### config.mk
export PLATFORM = ihp-sg13g2
export DESIGN_NAME = hazard_ctrl
export DESIGN_NICKNAME = d
export VERILOG_FILES = /design/src/rtl/hazard_ctrl_pkg.sv /design/src/rtl/hazard_ctrl_fwd_sel.sv /design/src/rtl/hazard_ctrl.sv
export SDC_FILE = /design/constraint.sdc
export NUM_CORES = 1
export LEC_CHECK = 0
export ABC_AREA = 0
export BUFFER_PORTS_ARGS = -buffer_cell sg13g2_buf_1
export CORE_ASPECT_RATIO = 0.75
export CORE_MARGIN = 24
export CORE_UTILIZATION = 51
export CTS_CLUSTER_SIZE = 6
export DETAILED_ROUTE_END_ITERATION = 8
export PLACE_DENSITY = 0.82
export SLEW_MARGIN = 5
export SYNTH_ARGS = -nofsm -noshare
export SYNTH_HDL_FRONTEND = slang
export SYNTH_HIERARCHICAL = 1
export SYNTH_SLANG_ARGS = --single-unit
### constraint.sdc
create_clock -name clk -period 2.6 [get_ports clk]
set_input_delay 0 -clock clk [delete_from_list [all_inputs] [get_ports clk]]
set_output_delay 0 -clock clk [all_outputs]
set_load 0.1 [all_outputs]
### src/rtl/hazard_ctrl_pkg.sv
// Shared encodings for the hazard controller: forwarding selects, FSM states
// and the NOP word used when a pipeline register is cleared.
package hazard_ctrl_pkg;
  localparam logic [1:0] FWD_RF  = 2'b00;
  localparam logic [1:0] FWD_WB  = 2'b01;
  localparam logic [1:0] FWD_MEM = 2'b10;

  localparam logic [31:0] NOP_INSTR = 32'h0000_0000;

  typedef enum logic {ST_RUN = 1'b0, ST_BUSY = 1'b1} state_t;
endpackage

### src/rtl/hazard_ctrl_fwd_sel.sv
// One EX operand's forwarding select. The EX/MEM result is younger than the
// MEM/WB one, so it wins. Register 0 is never forwarded.
module fwd_sel
  import hazard_ctrl_pkg::*;
(
  input  logic [4:0] addr,
  input  logic       mem_we,
  input  logic [4:0] mem_waddr,
  input  logic       wb_we,
  input  logic [4:0] wb_waddr,
  output logic [1:0] sel
);
  always_comb begin
    sel = FWD_RF;
    if (mem_we && (mem_waddr != 5'd0) && (mem_waddr == addr))
      sel = FWD_MEM;
    else if (wb_we && (wb_waddr != 5'd0) && (wb_waddr == addr))
      sel = FWD_WB;
  end
endmodule

### src/rtl/hazard_ctrl.sv
// Hazard controller for the 5-stage MIPS pipeline: stalls, flushes, operand
// forwarding, mult/div sequencing and debug event counters.
module hazard_ctrl
  import hazard_ctrl_pkg::*;
#(
  parameter int MUL_LAT = 4,
  parameter int DIV_LAT = 32,
  parameter int CNT_W   = 32
) (
  input  logic             clk,
  input  logic             reset_n,
  input  logic             en,
  input  logic [4:0]       id_rs_addr,
  input  logic [4:0]       id_rt_addr,
  input  logic             id_uses_rs,
  input  logic             id_uses_rt,
  input  logic             id_uses_hilo,
  input  logic             id_Jump,
  input  logic [4:0]       ex_rs_addr,
  input  logic [4:0]       ex_rt_addr,
  input  logic             ex_MemRead,
  input  logic [4:0]       ex_Regs_waddr,
  input  logic             ex_muldiv_start,
  input  logic             ex_is_div,
  input  logic             mem_RegWrite,
  input  logic [4:0]       mem_Regs_waddr,
  input  logic             mem_Zero_Branch,
  input  logic             wb_RegWrite,
  input  logic [4:0]       wb_Regs_waddr,
  output logic             pc_we,
  output logic             if_id_we,
  output logic             if_id_flush,
  output logic             id_ex_flush,
  output logic             ex_mem_flush,
  output logic [1:0]       fwd_a,
  output logic [1:0]       fwd_b,
  output logic             muldiv_busy,
  output logic [CNT_W-1:0] stall_cycles,
  output logic [CNT_W-1:0] flush_events
);
  localparam int LAT_MAX = (DIV_LAT > MUL_LAT) ? DIV_LAT : MUL_LAT;
  localparam int BW      = (LAT_MAX > 2) ? $clog2(LAT_MAX) : 1;

  state_t        state, state_n;
  logic [BW-1:0] cnt, cnt_n, lat_m1;
  logic [1:0]    sel_a, sel_b;
  logic          load_use, hilo_wait;

  fwd_sel u_fwd_a (
    .addr(ex_rs_addr), .mem_we(mem_RegWrite), .mem_waddr(mem_Regs_waddr),
    .wb_we(wb_RegWrite), .wb_waddr(wb_Regs_waddr), .sel(sel_a)
  );
  fwd_sel u_fwd_b (
    .addr(ex_rt_addr), .mem_we(mem_RegWrite), .mem_waddr(mem_Regs_waddr),
    .wb_we(wb_RegWrite), .wb_waddr(wb_Regs_waddr), .sel(sel_b)
  );

  assign fwd_a       = reset_n ? sel_a : FWD_RF;
  assign fwd_b       = reset_n ? sel_b : FWD_RF;
  assign muldiv_busy = (state == ST_BUSY);

  assign load_use  = ex_MemRead && (ex_Regs_waddr != 5'd0) &&
                     ((id_uses_rs && (id_rs_addr == ex_Regs_waddr)) ||
                      (id_uses_rt && (id_rt_addr == ex_Regs_waddr)));
  assign hilo_wait = id_uses_hilo && (muldiv_busy || ex_muldiv_start);
  assign lat_m1    = ex_is_div ? BW'(DIV_LAT - 1) : BW'(MUL_LAT - 1);

  always_comb begin
    pc_we        = 1'b1;
    if_id_we     = 1'b1;
    if_id_flush  = 1'b0;
    id_ex_flush  = 1'b0;
    ex_mem_flush = 1'b0;
    if (!reset_n) begin
      // hold the pass-through defaults while in reset
    end else if (!en) begin
      pc_we    = 1'b0;
      if_id_we = 1'b0;
    end else if (mem_Zero_Branch) begin
      if_id_flush  = 1'b1;
      id_ex_flush  = 1'b1;
      ex_mem_flush = 1'b1;
    end else if (load_use || hilo_wait) begin
      pc_we       = 1'b0;
      if_id_we    = 1'b0;
      id_ex_flush = 1'b1;
    end else if (id_Jump) begin
      if_id_flush = 1'b1;
    end
  end

  // A mult/div behind a taken branch is squashed, so it never starts.
  always_comb begin
    state_n = state;
    cnt_n   = cnt;
    case (state)
      ST_RUN:
        if (ex_muldiv_start && !mem_Zero_Branch) begin
          state_n = ST_BUSY;
          cnt_n   = lat_m1;
        end
      ST_BUSY:
        if (cnt == '0) state_n = ST_RUN;
        else           cnt_n   = cnt - 1'b1;
      default: state_n = ST_RUN;
    endcase
  end

  always_ff @(posedge clk or negedge reset_n) begin
    if (!reset_n) begin
      state        <= ST_RUN;
      cnt          <= '0;
      stall_cycles <= '0;
      flush_events <= '0;
    end else if (en) begin
      state <= state_n;
      cnt   <= cnt_n;
      if (!pc_we)      stall_cycles <= stall_cycles + 1'b1;
      if (if_id_flush) flush_events <= flush_events + 1'b1;
    end
  end
endmodule

==> results by stage <==
Finish:
- The library cells used most frequently in the layout, excluding fill and tap cells, are buf_1 (142), dfrbpq_1 (70), xnor2_1 (52).
- The final net count is 585.
- The area added between synthesis and finish is 20.06%.
- Leaving out fill and tap cells, the most frequent cell in the layout is buf_1.
- The post-route netlist has 5.321% of its cells at a drive strength greater than 1.
- The utilization after layout is 63.25%.
- The number of antenna diodes is 0.

Timing:
- At the pin with the least slew margin, the transition time is 0.4496 ns.
- The max-fanout violation count came to 1.
- The clock tree skew after final layout is 0.006410 ns.
- The max-slew violation total from the final report was 0.
- The highest attainable clock frequency is 0.5372 GHz.
- The number of hold violations in the final report is 0.
- The max-slew headroom at the worst pin is 82.07%.
- Setup violations remaining at the end of the flow were counted as 0.
- The routed design could run at a clock period as short as 1.862 ns.
- Setup repair after global routing left no endpoint under its margin.
- In the final timing run, aggregate negative setup slack is 0 ns.
- The final worst-path cycle share is 71.60%.

Logic synthesis:
- The gate count after technology mapping is 383.
- Each instance of the synthesized netlist takes up on average 18.23 sq um.
- The register bit total from synthesis is 70.
- The Yosys step of the flow raised 5 warnings.
- The total nets after synthesis is 431.
- For this run, the register share of the synthesized area comes to 49.10%.
- The synthesized netlist contains 31 unique library cells.
- The mapped netlist covers 0.006984 sq mm.

Power and ir drop:
- For this design the ratio of total power to cell area is 363.0 mW/mm^2.
- The clock network is responsible for 25.7% of the overall power.
- The total internal power is 0.002213 W.
- The register share of total power is 55.4%.
- The proportion of power drawn by combinational gates is 18.9%.
- Summed over all nets, the switching power comes to 0.0008295 W.
- The share of total power consumed by net switching is 27.26%.
- Summed over all cells, the static leakage comes to 348.9 nW.
- VDD sags by at most 4860 uV.

Die:
- The core outline area is 0.01326 sq mm.
- The die covers 0.02735 sq mm.
- The chip width is 183.1 um.
- For this floorplan the total number of well-tap instances is 0.
- For this design the top-level I/O count stands at 122.
- The floorplan has 26 rows.
- In this run the vertical extent of the chip is 149.3 um.
- The starting density of the core is 52.68%.

Place:
- The number of buffers inserted by port buffering is 121.
- The placed wire-length estimate after detailed placement is 12,030 um.
- The final weighted congestion in routability-driven placement is 0.5382.

Global routing:
- Global routing used 7.268% of the available tracks across all layers.
- The maximum number of pins on one net before global-route repair is 17.
- The number of antenna violations at the first check in global routing is 0.
- The overall overflow remaining after global route is 0.
- The first global-routing pass estimated 22,440 um of wire.
- The via count of the first global-routing pass is 3,402.

Critical path:
- In this design, the stage delay of the slowest critical-path cell is 0.38 ns.
- The startpoint-to-endpoint class of the critical path is reg2out.
- The category of cells accounting for the largest share of critical-path delay is compound AO/OA/AOI/OAI gates.
- The slowest cell on the critical path is buf_1.
- In this run the critical register-to-register path is captured at stall_cycles[24].
- The worst setup path is captured at an output port.
- STA puts the critical path data required time at 2.60 ns.
- The register-to-register setup slack is 0.86 ns.
- The worst register-to-register path begins at stall_cycles[2].
- Walking the worst path, the cells encountered are o21ai_1 -> a21oi_1 -> nor2_1 -> a21oi_2 -> buf_1 -> nor2_1 -> buf_1.
- The arrival time of data at the critical path endpoint is 1.86 ns.
- The type of origin of the critical path is a flop.
- Along the worst path, the maximum fanout reaches 7.
- The critical path contains buffers and inverters numbering 2 combined.
- The worst register-to-register path has a depth of 8.
- The start point of the critical path is muldiv_busy.

Clock tree:
- The number of gates given a new drive strength after cts is 0.
- The number of clock buffers inserted by TritonCTS is 17.
- The buffer depth of the longest clock path is 2.
- Buffers inserted to repair hold after CTS numbered 3.
- The CTS root buffer is buf_4.
- Clock latency on the worst-skew pair, taken at its later pin, is 0.33 ns.
- TritonCTS built the clock tree.
- The H-tree generated during clock tree synthesis spans 4 levels.
- Once the clock tree was built, the setup fixing pass inserted 0 buffers.
- The TritonCTS sink count is 70.
- The clock-pin slew on the worst setup and hold paths is 0.03 ns.

Status:
- The checks that failed: fanout limit.
- The flow ran to the end, but the final reports show violations.

Drt:
- The number of search-and-repair iterations in the first detailed-routing pass is 4.
- The violation count after the first detailed-route iteration is 155.
- The number of nets with antenna violations after routing is 0.
- The final routed wirelength across all metal layers is 14,610 um.
- The via-per-instance ratio is 5.976.
- The routed via count is 3,257.
- The remaining design rule violation count is 0.
- The detail-routed net length per standard cell is 26.81 um.

Hold path:
- The worst hold path was traced through 5 stages.
- The tightest min-delay check is of the in2reg type.
- The startpoint identified for the worst hold timing path is ex_muldiv_start.
- For hold timing, the worst endpoint is cnt[1].

Flow run:
- Across the run, the number of max-cap violations was 0.
## how the worst max path moves through the flow
stage | to | slack (ns) | cells past startpoint
2_1_floorplan | pc_we | 0.35 | 6
3_3_place_gp | stall_cycles[24] | 0.96 | 8
3_5_place_dp | flush_events[31] | 0.89 | 6
4_1_cts | if_id_flush | 0.76 | 7
5_1_grt | if_id_flush | 0.60 | 7
6_report | if_id_flush | 0.74 | 7
## power groups by stage
stage / clock network, W / registers [W] / logic [W]
final: 0.000781 / 0.00169 / 0.000576
after global routing: 0.000844 / 0.00170 / 0.000606
after CTS: 0.000791 / 0.00169 / 0.000578
after detailed placement: 0 / 0.00170 / 0.000573
after global placement: 0 / 0.00169 / 0.000568
after floorplan: 0 / 0.00196 / 0.000172
## per-layer routing
| metal | part of all wire (%) | routed length, um | global-route usage (%) |
|---|---|---|---|
| Metal2 | 53 | 7813 | 18.11 |
| Metal3 | 45 | 6505 | 11.73 |
| Metal4 | 2.0 | 290 | 0 |
| Metal5 | 0 | 0 | 0 |
## cell usage after synthesis, drive strengths merged
| master | number | share of area, % |
|---|---|---|
| dfrbpq | 70 | 49 |
| xnor2 | 52 | 11 |
| xor2 | 38 | 7.9 |
| nand3 | 27 | 3.5 |
| and2 | 25 | 3.2 |
| nand2 | 25 | 2.6 |
| nor4 | 23 | 4.4 |
| nor3 | 17 | 2.7 |
| inv | 12 | 0.94 |
| nand4 | 12 | 1.9 |
| nor2 | 12 | 1.2 |
| o21ai | 11 | 1.4 |
| and4 | 10 | 2.1 |
| buf | 10 | 1.8 |
| nand3b | 8 | 1.5 |
| a21oi | 5 | 0.73 |
| a22oi | 5 | 0.78 |
| nand2b | 5 | 0.65 |
| and3 | 4 | 0.73 |
| or2 | 4 | 0.55 |
| nor2b | 3 | 0.39 |
| a221oi | 2 | 0.42 |
| mux2 | 2 | 0.52 |
| a21o | 1 | 0.18 |
## metrics by stage
stage / setup WS, ns / instances / hold slack [ns] / power, W / area, sq um
2_1_floorplan: 0.3465 / 383 / 0.07382 / 0.002131 / 6984
3_3_place_gp: 0.9608 / 515 / 0.1961 / 0.002261 / 7889
3_5_place_dp: 0.8948 / 515 / 0.1970 / 0.002274 / 7889
4_1_cts: 0.7641 / 545 / 0.05062 / 0.003056 / 8384
5_1_grt: 0.6015 / 545 / 0.05780 / 0.003151 / 8384
6_report: 0.7383 / 545 / 0.06342 / 0.003043 / 8384
## kinds of logic after synthesis
family | share of synthesized area (%)
AOI/OAI and AO/OA | 3.531
DFF | 49.10
xor gates and xnor gates | 18.71
and+or+nand+nor | 25.41
muxes | 0.5196
buffers and inverters | 2.728
## sequential cells by signal, indices dropped and copies added, names as in the netlist
| name | flops |
|---|---|
| flush_events | 32 |
| stall_cycles | 32 |
| muldiv_busy | 1 |
| cnt | 5 |
## cell type report
type	count	area (sq um)
sequential	70	3429
fill	671	4872
clock buffer	17	391.9
multi-input combinational	291	3364
timing repair buffer	145	1080
inverter	12	65.32
clock inverter	10	54.43
## worst min-delay path: cells and delay by family
family,cells,cell delay (ns)
AOI/OAI and AO/OA,2,0.16
and+or+nand+nor,2,0.14
buffers and inverters,1,0.06
Power figures use the tool's default switching activity.
